## src/rtl/wb_dac_channel_pkg.sv

```systemverilog
// Shared definitions for the DAC playback channel.
// Control-register bit positions match the per-channel control register
// used by the capture channels under the same WB DSP slave.
// Fetch FSM encodings are kept as plain constants for compatibility with
// existing register dumps.
package wb_dac_channel_pkg;

    // Control register bit positions
    localparam int CONTROL_REG_CHANNEL_ENABLE = 0;
    localparam int CONTROL_REG_SIGNED_DATA    = 1;

    // Fetch FSM states
    localparam logic [1:0] ST_IDLE = 2'd0;
    localparam logic [1:0] ST_REQ  = 2'd1;
    localparam logic [1:0] ST_XFER = 2'd2;

endpackage

```

## src/rtl/dac_data_disaggregation.sv

```systemverilog
// Splits FIFO words into DAC samples, LSB sample first, one per strobe.
// Ports:
//   i_clk, i_rst_n   clock, asynchronous active-low reset
//   i_flush          drop the held word and any load in flight, clear underflow
//   i_enable         channel enable; strobes are ignored while low
//   i_signed         samples are two's complement (converted to offset binary)
//   i_fifo_empty     FIFO has no word
//   i_fifo_data      FIFO registered read data (valid the cycle after a pop)
//   o_fifo_pop       pop one word from the FIFO
//   i_ready          DAC strobe, consumes one sample
//   o_data, o_valid  sample output and its one-cycle update pulse
//   o_underflow      sticky: strobe arrived with no sample held
module dac_data_disaggregation #(
    parameter int dw             = 32,
    parameter int DAC_DATA_WIDTH = 8
) (
    input  logic                      i_clk,
    input  logic                      i_rst_n,
    input  logic                      i_flush,
    input  logic                      i_enable,
    input  logic                      i_signed,
    input  logic                      i_fifo_empty,
    input  logic [dw-1:0]             i_fifo_data,
    output logic                      o_fifo_pop,
    input  logic                      i_ready,
    output logic [DAC_DATA_WIDTH-1:0] o_data,
    output logic                      o_valid,
    output logic                      o_underflow
);
    localparam int SPW = dw / DAC_DATA_WIDTH;
    localparam int IW  = (SPW > 1) ? $clog2(SPW) : 1;

    logic [dw-1:0]             r_word;
    logic [IW-1:0]             r_idx;
    logic                      r_full;
    logic                      r_pending;
    logic [DAC_DATA_WIDTH-1:0] r_data;
    logic                      r_valid;
    logic                      r_underflow;

    logic                      w_take;
    logic                      w_last;
    logic [DAC_DATA_WIDTH-1:0] w_sample;
    logic [DAC_DATA_WIDTH-1:0] w_conv;

    assign w_take   = i_enable & i_ready & r_full;
    assign w_last   = (r_idx == IW'(SPW - 1));
    assign w_sample = r_word[int'(r_idx)*DAC_DATA_WIDTH +: DAC_DATA_WIDTH];
    // Inverting the MSB maps two's complement onto offset binary.
    assign w_conv   = w_sample ^ {i_signed, {(DAC_DATA_WIDTH-1){1'b0}}};

    // Pop while the last sample is being consumed so the next word arrives
    // without a bubble; a load in flight blocks a second pop. r_full is never
    // set while r_pending, so load and take cannot collide.
    assign o_fifo_pop = i_enable & ~i_fifo_empty & ~r_pending &
                        (~r_full | (w_take & w_last));

    assign o_data      = r_data;
    assign o_valid     = r_valid;
    assign o_underflow = r_underflow;

    always_ff @(posedge i_clk or negedge i_rst_n) begin
        if (!i_rst_n) begin
            r_word      <= '0;
            r_idx       <= '0;
            r_full      <= 1'b0;
            r_pending   <= 1'b0;
            r_data      <= '0;
            r_valid     <= 1'b0;
            r_underflow <= 1'b0;
        end else begin
            r_valid <= 1'b0;
            if (i_flush) begin
                r_idx       <= '0;
                r_full      <= 1'b0;
                r_pending   <= 1'b0;
                r_underflow <= 1'b0;
            end else begin
                r_pending <= o_fifo_pop;
                if (r_pending) begin
                    r_word <= i_fifo_data;
                    r_idx  <= '0;
                    r_full <= 1'b1;
                end else if (w_take) begin
                    r_data  <= w_conv;
                    r_valid <= 1'b1;
                    if (w_last) begin
                        r_idx  <= '0;
                        r_full <= 1'b0;
                    end else begin
                        r_idx <= r_idx + 1'b1;
                    end
                end
                if (i_enable && i_ready && !r_full) begin
                    r_underflow <= 1'b1;
                end
            end
        end
    end
endmodule

```

## src/rtl/fifo.sv

```systemverilog
// Synchronous word FIFO with registered read data and a synchronous flush.
// Ports:
//   i_clk, i_rst_n      clock, asynchronous active-low reset
//   i_flush             empty the FIFO (pointers and count cleared)
//   i_push, i_wr_data   write one word (ignored when full)
//   i_pop               read one word; o_rd_data valid the following cycle
//   o_count             words currently stored (0..DEPTH)
//   o_empty, o_full     status flags
module fifo #(
    parameter int dw    = 32,
    parameter int DEPTH = 16
) (
    input  logic                       i_clk,
    input  logic                       i_rst_n,
    input  logic                       i_flush,
    input  logic                       i_push,
    input  logic [dw-1:0]              i_wr_data,
    input  logic                       i_pop,
    output logic [dw-1:0]              o_rd_data,
    output logic [$clog2(DEPTH):0]     o_count,
    output logic                       o_empty,
    output logic                       o_full
);
    localparam int AW = $clog2(DEPTH);

    logic [dw-1:0]  r_mem [DEPTH];
    logic [AW-1:0]  r_wptr;
    logic [AW-1:0]  r_rptr;
    logic [AW:0]    r_count;
    logic [dw-1:0]  r_rd_data;
    logic           w_do_push;
    logic           w_do_pop;

    assign o_empty   = (r_count == '0);
    assign o_full    = (r_count == (AW+1)'(DEPTH));
    assign o_count   = r_count;
    assign o_rd_data = r_rd_data;

    assign w_do_push = i_push & ~o_full;
    assign w_do_pop  = i_pop & ~o_empty;

    always_ff @(posedge i_clk) begin
        if (w_do_push && !i_flush) begin
            r_mem[r_wptr] <= i_wr_data;
        end
    end

    always_ff @(posedge i_clk or negedge i_rst_n) begin
        if (!i_rst_n) begin
            r_wptr    <= '0;
            r_rptr    <= '0;
            r_count   <= '0;
            r_rd_data <= '0;
        end else if (i_flush) begin
            r_wptr  <= '0;
            r_rptr  <= '0;
            r_count <= '0;
        end else begin
            if (w_do_push) begin
                r_wptr <= r_wptr + 1'b1;
            end
            if (w_do_pop) begin
                r_rd_data <= r_mem[r_rptr];
                r_rptr    <= r_rptr + 1'b1;
            end
            case ({w_do_push, w_do_pop})
                2'b10:   r_count <= r_count + 1'b1;
                2'b01:   r_count <= r_count - 1'b1;
                default: r_count <= r_count;
            endcase
        end
    end
endmodule

```

## src/rtl/wb_dac_channel.sv

```systemverilog
// DAC playback channel: fetches SRAM words in bursts via the request/grant
// arbiter, buffers them in a FIFO and plays them out one sample per strobe.
// Ports:
//   wb_clk, wb_rst                clock, asynchronous active-low reset
//   master_enable, control        global enable; bit0 channel enable, signed-data bit
//   fifo_number_samples_terminal  burst length in words (0 treated as 1)
//   grant                         arbiter grant
//   sram_data_in/sram_data_valid  burst data beats
//   dac_data_ready                DAC sample strobe
//   sram_start                    bus request, held until the burst completes
//   dac_data_out/dac_data_valid   sample (offset binary) and update pulse
//   fifo_empty, underflow         status
module wb_dac_channel
    import wb_dac_channel_pkg::*;
#(
    parameter int dw             = 32,
    parameter int DAC_DATA_WIDTH = 8,
    parameter int FIFO_DEPTH     = 16
) (
    input  logic                          wb_clk,
    input  logic                          wb_rst,
    input  logic                          master_enable,
    input  logic [dw-1:0]                 control,
    input  logic [$clog2(FIFO_DEPTH):0]   fifo_number_samples_terminal,
    input  logic                          grant,
    input  logic [dw-1:0]                 sram_data_in,
    input  logic                          sram_data_valid,
    input  logic                          dac_data_ready,
    output logic                          sram_start,
    output logic [DAC_DATA_WIDTH-1:0]     dac_data_out,
    output logic                          dac_data_valid,
    output logic                          fifo_empty,
    output logic                          underflow
);
    localparam int CW = $clog2(FIFO_DEPTH) + 1;

    logic [1:0]    r_state;
    logic [CW-1:0] r_beat;

    logic          w_enable;
    logic [CW-1:0] w_term;
    logic [CW-1:0] w_free;
    logic [CW-1:0] w_fifo_count;
    logic          w_fifo_full;
    logic          w_push;
    logic          w_pop;
    logic [dw-1:0] w_fifo_rd;
    logic          w_unused;

    assign w_enable = master_enable & control[CONTROL_REG_CHANNEL_ENABLE];
    assign w_term   = (fifo_number_samples_terminal == '0) ? CW'(1)
                                                           : fifo_number_samples_terminal;
    assign w_free   = CW'(FIFO_DEPTH) - w_fifo_count;

    assign sram_start = (r_state == ST_REQ) || (r_state == ST_XFER);
    // Beats arriving while disabled finish the burst but are not stored.
    assign w_push     = (r_state == ST_XFER) & sram_data_valid & w_enable;
    assign w_unused   = ^{control, w_fifo_full};

    always_ff @(posedge wb_clk or negedge wb_rst) begin
        if (!wb_rst) begin
            r_state <= ST_IDLE;
            r_beat  <= '0;
        end else begin
            case (r_state)
                ST_IDLE: begin
                    r_beat <= '0;
                    if (w_enable && (w_free >= w_term)) begin
                        r_state <= ST_REQ;
                    end
                end
                ST_REQ: begin
                    if (!w_enable) begin
                        r_state <= ST_IDLE;
                    end else if (grant) begin
                        r_state <= ST_XFER;
                    end
                end
                ST_XFER: begin
                    if (sram_data_valid) begin
                        if (r_beat == w_term - 1'b1) begin
                            r_state <= ST_IDLE;
                            r_beat  <= '0;
                        end else begin
                            r_beat <= r_beat + 1'b1;
                        end
                    end
                end
                default: r_state <= ST_IDLE;
            endcase
        end
    end

    fifo #(
        .dw    (dw),
        .DEPTH (FIFO_DEPTH)
    ) u_fifo (
        .i_clk     (wb_clk),
        .i_rst_n   (wb_rst),
        .i_flush   (~w_enable),
        .i_push    (w_push),
        .i_wr_data (sram_data_in),
        .i_pop     (w_pop),
        .o_rd_data (w_fifo_rd),
        .o_count   (w_fifo_count),
        .o_empty   (fifo_empty),
        .o_full    (w_fifo_full)
    );

    dac_data_disaggregation #(
        .dw             (dw),
        .DAC_DATA_WIDTH (DAC_DATA_WIDTH)
    ) u_unpack (
        .i_clk        (wb_clk),
        .i_rst_n      (wb_rst),
        .i_flush      (~w_enable),
        .i_enable     (w_enable),
        .i_signed     (control[CONTROL_REG_SIGNED_DATA]),
        .i_fifo_empty (fifo_empty),
        .i_fifo_data  (w_fifo_rd),
        .o_fifo_pop   (w_pop),
        .i_ready      (dac_data_ready),
        .o_data       (dac_data_out),
        .o_valid      (dac_data_valid),
        .o_underflow  (underflow)
    );
endmodule

```

## config.mk

```make
export PLATFORM = ihp-sg13g2
export DESIGN_NAME = wb_dac_channel
export DESIGN_NICKNAME = d
export VERILOG_FILES = /design/src/rtl/wb_dac_channel_pkg.sv /design/src/rtl/dac_data_disaggregation.sv /design/src/rtl/fifo.sv /design/src/rtl/wb_dac_channel.sv
export SDC_FILE = /design/constraint.sdc
export NUM_CORES = 1
export LEC_CHECK = 0
export ABC_AREA = 0
export BUFFER_PORTS_ARGS = -buffer_cell sg13g2_buf_1
export CAP_MARGIN = 40
export CORE_UTILIZATION = 56
export CTS_CLUSTER_SIZE = 4
export DETAILED_ROUTE_END_ITERATION = 7
export PLACE_DENSITY = 0.77
export SYNTH_ARGS = -nofsm -noshare
export SYNTH_HDL_FRONTEND = slang
export SYNTH_SLANG_ARGS = --single-unit
```

## constraint.sdc

```tcl
create_clock -name wb_clk -period 4.65 [get_ports wb_clk]
set_input_delay 0.93 -clock wb_clk [delete_from_list [all_inputs] [get_ports wb_clk]]
set_output_delay 0.93 -clock wb_clk [all_outputs]
set_load 0.01 [all_outputs]
```

==> impl_metrics.csv, run 1 <==
group,metric,value,unit
status,status,"complete, but fails checks",
status,violations,"max-fanout violations",
finish,n_antenna_cell,0,
timing,finalHoldViolations,0,
grt,grt_pass1_wl,143,mm
cts,cts.repair.resized,0,
logic_synthesis,syn_area_per_cell,26.7,µm²
logic_synthesis,yosysWarnings,1,
route,drc,0,
place,place_congestion,0.466,
logic_synthesis,ys.flop_type,"dfrbpq_1",
logic_synthesis,yosysTopAreaCell,"dfrbpq_1",
floorplan,tapCellCount,0,
pwr,power_density,279,mW/mm²
floorplan,core,0.0920,mm²
timing,grt_setup_unrepaired,"no",
route,via_count,17200,
timing,worstMarginPinSlew,0.843,ns
floorplan,rows,80,
cts,cts_setup_buffers,0,
route,wire_per_inst,33.5,µm
logic_synthesis,synth_seq_cells,610,
critical_path,reg2reg_to,"u_fifo.r_mem[11][21]",
finish,layout_commonest_cell,"dfrbpq_1",
timing,drv_fanout,1,
grt,overflow,0,
critical_path,path_max_fanout,8,
logic_synthesis,syn_area,0.0521,mm²
cts,cts.sinks,610,
grt,grt_max_degree,17,
cts,cts_root_buffer,"buf_16",
critical_path,cp_data_required_time,4.92,ns
logic_synthesis,synth_area_leaders,"dfrbpq_1 57%, mux2_1 19%, mux4_1 10%",
critical_path,regToRegStartpoint,"r_state[1]",
critical_path,rrSetupSlack,2.04,ns
finish,synthToLayoutAreaGrowth,24.0,%
worst_hold_path,hold_path_depth,2,
route,drt_first_pass_iters,5,
worst_hold_path,worstHoldStart,"u_unpack.o_underflow",
finish,mostFrequentLayoutCells,"610 x dfrbpq_1, 556 x mux2_1, 512 x tiehi, 286 x buf_1, 209 x buf_16",
worst_hold_path,worstHoldEndpoint,"u_unpack.o_underflow",
cts,hold_buffers,0,
cts,clockBufferDepth,4,
timing,min_period_over_period,0.633,
grt,grt_pass1_vias,18800,
place,portBuffers,56,
run,drv_cap,0,
finish,nets,2820,
place,dp_hpwl,64.3,mm
timing,slew-limit-headroom,0.664,
finish,drive_gt1_frac,0.0865,
floorplan,start_util,0.566,
critical_path,endpoint_kind,"flop",
floorplan,fp.dieArea,0.116,mm²
worst_hold_path,hold_class,"flop to flop",
critical_path,r2r_cells,7,
route,drt-initial-drc-count,940,
cts,clk_pin_slew,0.02,ns
cts,numCtsBuffers,202,
timing,maxSlewViolCount,0,
timing,fin_setup_tns,0,ns
grt,antenna_found_initial,0,
cts,htreeDepth,5,
critical_path,crit_type,"input pin to flop",
critical_path,critPathLaunchType,"input pin",
critical_path,cp_data_arrival_time,3.21,ns
route,routed_via_density,6.26,
logic_synthesis,synth_cell_types,36,
floorplan,die_h,340,µm
floorplan,io_pins,87,
pwr,power_leakage,2310,nW
route,totalWireLength,92.2,mm
logic_synthesis,synth_top_area_frac,0.574,
timing,setup_violations,0,
timing,min_period,2.94,ns
route,ant_nets,0,
timing,finalClockSkew,0.0151,ns
logic_synthesis,seq_area_frac_synth,0.574,
grt,grt_use_total,0.105,
floorplan,die_w,340,µm
pwr,ir_drop,0.0160,V
finish,nFillCells,3507,
pwr,total_power,18.0,mW
timing,fmax,340,MHz
logic_synthesis,syn_inst,1950,
cts,cts_tree,"built",
cts,insertion_delay,0.40,ns
-- worst max-delay path, cell delays in order --
cell and delay, ns:
buf_1 0.09, nand3b_1 0.19, nor2_2 0.19, nand4_1 0.43, nor2_1 0.61, buf_2 0.33
buf_2 0.23, mux2_1 0.20
-- how the worst max path moves through the flow --
stage / from / endpoint / cells after the start / slack, ns
6_report: sram_data_valid / u_fifo.r_mem[11][21] / 8 / 1.71
5_1_grt: sram_data_valid / u_fifo.r_mem[11][21] / 8 / 1.64
4_1_cts: sram_data_valid / u_fifo.r_mem[3][17] / 8 / 1.79
3_5_place_dp: sram_data_valid / u_fifo.r_mem[11][21] / 8 / 1.38
3_3_place_gp: sram_data_valid / u_fifo.r_mem[8][8] / 8 / 1.47
2_1_floorplan: sram_data_valid / u_fifo.r_mem[13][10] / 11 / 2.50
-- where the power goes --
group          internal, mW  switching, mW
logic                 0.651          0.630
registers              7.80          0.169
clock network          6.51           2.23
-- flip-flops by register name (all words and copies together) (netlist names), 4 cells and up --
signal / cells
u_fifo.r_mem: 512
u_fifo.o_rd_data: 32
u_unpack.r_word: 32
u_unpack.o_data: 8
r_beat: 5
u_fifo.o_count: 5
u_fifo.r_rptr: 4
u_fifo.r_wptr: 4
-- layout make-up --
cell class	instances	area (µm²)	share of cell area
sequential	610	29900	0.463
multi-input combinational	1067	18900	0.293
clock buffer	209	9480	0.147
tie	512	3720	0.0576
timing repair buffer	306	2270	0.0351
inverter	46	263	0.00408
clock inverter	1	7.26	0.000112
-- cell usage after synthesis, drive strengths merged (8+ instances only) --
library cell    n
a221oi         40
dfrbpq        610
nand3          13
a21oi          11
mux4          136
nand2          46
nand3b          8
buf           226
nand2b         41
inv            46
mux2          556
o21ai          78
nor4           11
nor2           67
-- metrics by stage --
step	cells	hold WS, ns	utilization	area (µm²)	setup slack [ns]
after floorplan	2461	0.262	-	55800	2.50
after global placement	2541	0.275	0.598	55100	1.47
after detailed placement	2541	0.272	0.598	55100	1.38
after CTS	2751	0.278	0.702	64600	1.79
after global routing	2751	0.288	0.702	64600	1.64
final	2751	0.276	0.702	64600	1.71
-- logic make-up after synthesis --
family / after synthesis / share of synthesized area
mux: 692 / 0.293
flops: 610 / 0.574
buf+inv: 272 / 0.0623
simple gates: 223 / 0.0379
compound gates: 139 / 0.0289
xor+xnor: 13 / 0.00362
other cells: 1 / 0.000139
-- layer usage --
layer   GRT usage  vias to the layer above  wire length (µm)
Metal4    0.00332                        9              1990
Metal5          0                        -                45
Metal3      0.165                      281             39800
Metal1          -                     8805                 -
Metal2      0.260                     8138             50400
Note: power is estimated with default switching activity, not from simulation.
==> run 2, diff against run 1 <==
Settings changed: CORE_UTILIZATION 56 to 55, PLACE_DENSITY 0.77 to 0.79.
Clock period 4.65 ns to 2.7 ns, I/O delays scaled along.
==> run 2 against run 1 <==
Against the previous run: the run still ends with max-fanout violations unresolved; clock skew barely moved; highest routed layer unchanged; largest cell class unchanged; critical endpoint is now u_fifo.r_mem[10][0]; register-to-register slack got worse by 1.5 ns; combinational power rose by 74%; final cell count rose by 0.98%; non-clock buffer count rose by 27; count of clock-buffer cells in the layout did not move; worst setup slack got worse by 1.2 ns.
==> impl_metrics.csv, run 2 (synthesis gave the netlist of run 1 again) <==
group,metric,value,unit
finish,largest_register_ffs,512,
route,route.metal3.wl,41.8,mm
floorplan,core,0.0941,mm²
critical_path,cp_top_family,"simple AND/OR/NAND/NOR gates",
pwr,ir_drop,0.00481,V
grt,grt_pass1_wl,149,mm
critical_path,crit_type,"flop to flop",
floorplan,fp.dieArea,0.117,mm²
pwr,power_density,479,mW/mm²
critical_path,cp_data_arrival_time,2.41,ns
critical_path,critical_path.most_common_cell,"buf_2",
pwr,power_leakage,2430,nW
critical_path,cp_data_required_time,2.97,ns
finish,layout_commonest_cell,"dfrbpq_1",
critical_path,endpoint_kind,"flop",
grt,overflow,0,
grt,grt_use_total,0.110,
timing,fmax,467,MHz
floorplan,rows,81,
cts,clk_pin_slew,0.02,ns
timing,min_period,2.14,ns
timing,fin_setup_tns,0,ns
timing,grt_setup_unrepaired,"no",
route,wire_per_inst,35.6,µm
cts,insertion_delay,0.40,ns
timing,slew-limit-headroom,0.814,
route,routed_via_density,6.41,
cts,numCtsBuffers,202,
critical_path,worst_path_max_delay_cell,"nand4_1",
timing,worstMarginPinSlew,0.467,ns
timing,min_period_over_period,0.794,
critical_path,worst-path-buf-inv,2,
route,totalWireLength,98.8,mm
finish,nets,2847,
critical_path,critPathLaunchType,"flop",
worst_hold_path,hold_class,"flop to flop",
floorplan,io_pins,87,
timing,finalClockSkew,0.0146,ns
grt,antenna_found_initial,0,
timing,drv_fanout,1,
timing,finalHoldViolations,0,
place,dp_hpwl,67.1,mm
grt,grt_max_degree,17,
route,route.layer.metal2.wl,54.3,mm
timing,setup_violations,0,
cts,cts_tree,"built",
floorplan,die_h,343,µm
floorplan,tapCellCount,0,
finish,drive_gt1_frac,0.0979,
route,ant_nets,0,
status,violations,"max-fanout violations",
route,metal4_length,2.75,mm
critical_path,slowest_delay,0.32,ns
finish,mostFrequentLayoutCells,"610 x dfrbpq_1, 556 x mux2_1, 512 x tiehi, 279 x buf_1, 209 x buf_16",
critical_path,cp_cell_sequence,"nand3b_1 -> nor2_2 -> nand4_1 -> nor2_1 -> buf_2 -> buf_2 -> mux2_1",
route,drt_first_pass_iters,5,
grt,grt_pass1_vias,19000,
finish,synthToLayoutAreaGrowth,24.6,%
finish,n_antenna_cell,0,
finish,top_register,"u_fifo.r_mem",
place,portBuffers,56,
critical_path,path_max_fanout,8,
cts,cts.sinks,610,
cts,cts_setup_buffers,0,
place,place_congestion,0.460,
cts,cts.repair.resized,0,
cts,hold_buffers,0,
cts,cts_root_buffer,"buf_16",
cts,clockBufferDepth,4,
status,status,"complete, but fails checks",
floorplan,die_w,343,µm
floorplan,start_util,0.554,
cts,htreeDepth,5,
finish,utilization,0.690,
run,drv_cap,0,
route,drt-initial-drc-count,970,
route,via_count,17800,
route,drc,0,
timing,maxSlewViolCount,0,
-- run 2: changes by cell type in the layout (fill, tap and decap cells not counted), sizes merged --
cell / change
buf: +27
-- run 2: tightest hold or removal path: cells and delay by family, from the launching register on --
family / cells / cell delay, ns
DFF: 1 / 0.17
and+or+nand+nor: 1 / 0.04
AOI/OAI and AO/OA: 1 / 0.04
-- run 2: worst paths after layout --
kind / startpoint / endpoint / slack (ns) / cells after the start
worst max-delay path: r_state[1] / u_fifo.r_mem[10][0] / 0.56 / 7
min in group asynchronous: wb_rst / u_unpack.o_valid / 0.47 / 1
worst min-delay path: u_unpack.r_word[3] / u_unpack.r_word[3] / 0.28 / 2
max in group asynchronous: wb_rst / u_fifo.o_rd_data[22] / 1.51 / 4
worst max register to register: r_state[1] / u_fifo.r_mem[10][0] / 0.56 / 7
worst min register to register: u_unpack.r_word[3] / u_unpack.r_word[3] / 0.28 / 2
-- run 2: layout make-up --
type                       instances  area [µm²]
clock buffer                     209        9480
clock inverter                     1        7.26
fill                            3607       29200
inverter                          46         263
multi-input combinational       1067       18900
sequential                       610       29900
tie                              512        3720
timing repair buffer             333        2610
-- run 2: metal layers --
metal | vias up | part of all wire | global-route usage
Metal3 | 377 | 0.42 | 0.167
Metal4 | 2 | 0.028 | 0.00334
Metal2 | 8580 | 0.55 | 0.279
Metal5 | - | 0.000061 | 0
Metal1 | 8851 | - | -
-- run 2: power by group --
part / internal [mW] / switching (mW)
logic: 1.12 / 1.11
registers: 13.4 / 0.316
clock network: 11.2 / 3.88
total: 25.8 / 5.30
-- run 2: per-stage QoR --
step / instances / total power [mW] / setup WS [ns] / area [µm²] / hold WS [ns]
4_1_cts: 2778 / 31.1 / 0.608 / 64900 / 0.283
3_5_place_dp: 2568 / 16.0 / 0.245 / 55400 / 0.277
5_1_grt: 2778 / 31.7 / 0.485 / 64900 / 0.271
2_1_floorplan: 2461 / 15.4 / 0.937 / 55800 / 0.262
6_report: 2778 / 31.1 / 0.557 / 64900 / 0.284
3_3_place_gp: 2568 / 15.9 / 0.298 / 55400 / 0.274
==> run 3, diff against run 2 <==
Settings changed: CORE_UTILIZATION 55 to 56, PLACE_DENSITY 0.79 to 0.77.
Clock period 2.7 ns to 2.1 ns, I/O delays scaled along.
==> run 3 against run 2 <==
Against the previous run: the flow still finishes with violations (max-fanout violations); sequential share of layout area fell by 0.38 points; global-route usage down 0.22 points; clock power increased by 28%; largest power group unchanged; flip-flop and latch count is the same; highest routed layer unchanged; total power grew 29%; final area up 0.84%; largest cell class unchanged; hold slack lost 0.065 ns; critical path depth is the same; combinational power up 29%.
==> impl_metrics.csv, run 3 (synthesis gave the netlist of run 1 again) <==
group,metric,value,unit
critical_path,reg2reg_to,"u_fifo.r_mem[4][3]",
timing,maxSlewViolCount,0,
finish,n_antenna_cell,0,
critical_path,cp_data_required_time,2.38,ns
critical_path,regToRegStartpoint,"r_state[1]",
cts,cts_setup_buffers,0,
route,wire_per_inst,34.1,µm
floorplan,fp.dieArea,0.116,mm²
critical_path,cp_top_family,"simple AND/OR/NAND/NOR gates",
floorplan,tapCellCount,0,
place,dpl_cell_area,0.0560,mm²
finish,largest_register_ffs,512,
finish,synthToLayoutAreaGrowth,25.7,%
grt,grt_pass1_vias,19000,
critical_path,r2r_cells,7,
place,portBuffers,56,
cts,htreeDepth,5,
pwr,seqPwrFrac,0.442,
floorplan,rows,80,
grt,antenna_found_initial,0,
pwr,power_frac_comb,0.072,
pwr,total_power,40.0,mW
critical_path,cp_cell_sequence,"nand3b_1 -> or2_1 -> nor4_2 -> nand3b_1 -> buf_4 -> buf_2 -> mux2_1",
critical_path,cp_data_arrival_time,2.20,ns
floorplan,io_pins,87,
timing,finalClockSkew,0.0113,ns
route,drt_first_pass_iters,5,
route,drt-initial-drc-count,898,
cts,cts_tree,"built",
cts,clockBufferDepth,4,
critical_path,slowest_delay,0.28,ns
floorplan,die_h,340,µm
worst_hold_path,worstHoldEndpoint,"u_fifo.r_mem[8][12]",
finish,nets,2862,
critical_path,worst_path_max_delay_cell,"nand3b_1",
timing,slew-limit-headroom,0.828,
timing,grt_setup_unrepaired,"no",
pwr,internal_power,33.1,mW
route,routed_via_density,6.30,
grt,grt_use_total,0.107,
status,violations,"max-fanout violations",
finish,mostFrequentLayoutCells,"610 x dfrbpq_1, 556 x mux2_1, 512 x tiehi, 241 x buf_1, 209 x buf_16",
place,dp_hpwl,65.8,mm
pwr,ir_drop,0.00857,V
place,place_congestion,0.476,
grt,overflow,0,
timing,setup_violations,0,
grt,grt_max_degree,17,
timing,finalHoldWorstSlack,0.218,ns
critical_path,endpoint_kind,"flop",
finish,nFillCells,3403,
cts,cts.sinks,610,
grt,grt_pass1_wl,145,mm
route,ant_nets,0,
cts,clk_pin_slew,0.02,ns
cts,numCtsBuffers,202,
critical_path,worst-path-buf-inv,2,
cts,cts_root_buffer,"buf_16",
floorplan,die_w,340,µm
route,drc,0,
timing,min_period,1.92,ns
timing,min_period_over_period,0.914,
run,drv_cap,0,
finish,top_register,"u_fifo.r_mem",
pwr,switchingPower,6.80,mW
worst_hold_path,hold_path_depth,2,
status,status,"complete, but fails checks",
cts,insertion_delay,0.41,ns
pwr,power.share.switching,0.170,
pwr,power_density,610,mW/mm²
route,totalWireLength,95.1,mm
floorplan,core,0.0920,mm²
critical_path,crit_type,"flop to flop",
worst_hold_path,hold_class,"input pin to flop",
floorplan,start_util,0.566,
timing,finalHoldViolations,0,
pwr,clkPwrFrac,0.486,
pwr,power_leakage,2290,nW
timing,worstMarginPinSlew,0.430,ns
finish,fin_area,0.0654,mm²
route,via_count,17600,
critical_path,rrSetupSlack,0.18,ns
timing,fmax,521,MHz
timing,drv_fanout,1,
cts,hold_buffers,0,
cts,cts.repair.resized,0,
critical_path,critical_path.most_common_cell,"nand3b_1",
finish,drive_gt1_frac,0.117,
timing,fin_setup_tns,0,ns
finish,layout_commonest_cell,"dfrbpq_1",
critical_path,path_max_fanout,8,
worst_hold_path,worstHoldStart,"sram_data_in[12]",
critical_path,critPathLaunchType,"flop",
==> run 3: changes by cell type in the layout (fill, tap and decap cells not counted), sizes merged <==
cell and change:
buf +15
==> run 3: worst max-delay path by stage <==
stage                           endpoint  depth (start not counted)             from  slack (ns)
detailed placement   u_fifo.r_mem[15][4]                          8  sram_data_valid       -0.18
global route         u_fifo.r_mem[7][24]                          8       r_state[1]        0.04
floorplan           u_fifo.r_mem[13][10]                         11  sram_data_valid        0.46
CTS                  u_fifo.r_mem[15][4]                          7       r_state[1]        0.07
global placement     u_fifo.r_mem[15][1]                          8  sram_data_valid       -0.11
finish                u_fifo.r_mem[4][3]                          7       r_state[1]        0.18
==> run 3: metal layers <==
metal   wire (µm)  global-route usage  up-vias  share of wire
Metal1          -                   -     8896              -
Metal4       1640            0.000110       14          0.017
Metal2      53100               0.274     8380           0.56
Metal5         67                   0        -        0.00070
Metal3      40300               0.166      304           0.42
==> run 3: area by class of cell <==
cell class | count | area, µm² | area share
multi-input cells | 1067 | 18900 | 0.289
inverters | 46 | 263 | 0.00402
tie cells | 512 | 3720 | 0.0568
repair buffers | 348 | 3150 | 0.0481
clock inverters | 1 | 7.26 | 0.000111
flip-flops and latches | 610 | 29900 | 0.457
clock buffers | 209 | 9480 | 0.145
==> run 3: power by group through the flow <==
| stage | Combinational (mW) | Sequential (mW) | Clock [mW] |
|---|---|---|---|
| finish | 2.87 | 17.7 | 19.4 |
| global route | 3.12 | 17.7 | 20.0 |
| CTS | 2.84 | 17.7 | 19.4 |
| detailed placement | 2.79 | 17.8 | 0 |
| global placement | 2.72 | 17.7 | 0 |
| floorplan | 2.25 | 17.6 | 0 |
==> run 3: metrics by stage <==
step | util | setup slack (ns) | instances
floorplan | - | 0.457 | 2461
global placement | 0.608 | -0.110 | 2583
detailed placement | 0.608 | -0.177 | 2583
CTS | 0.711 | 0.0730 | 2793
global route | 0.711 | 0.0426 | 2793
finish | 0.711 | 0.180 | 2793
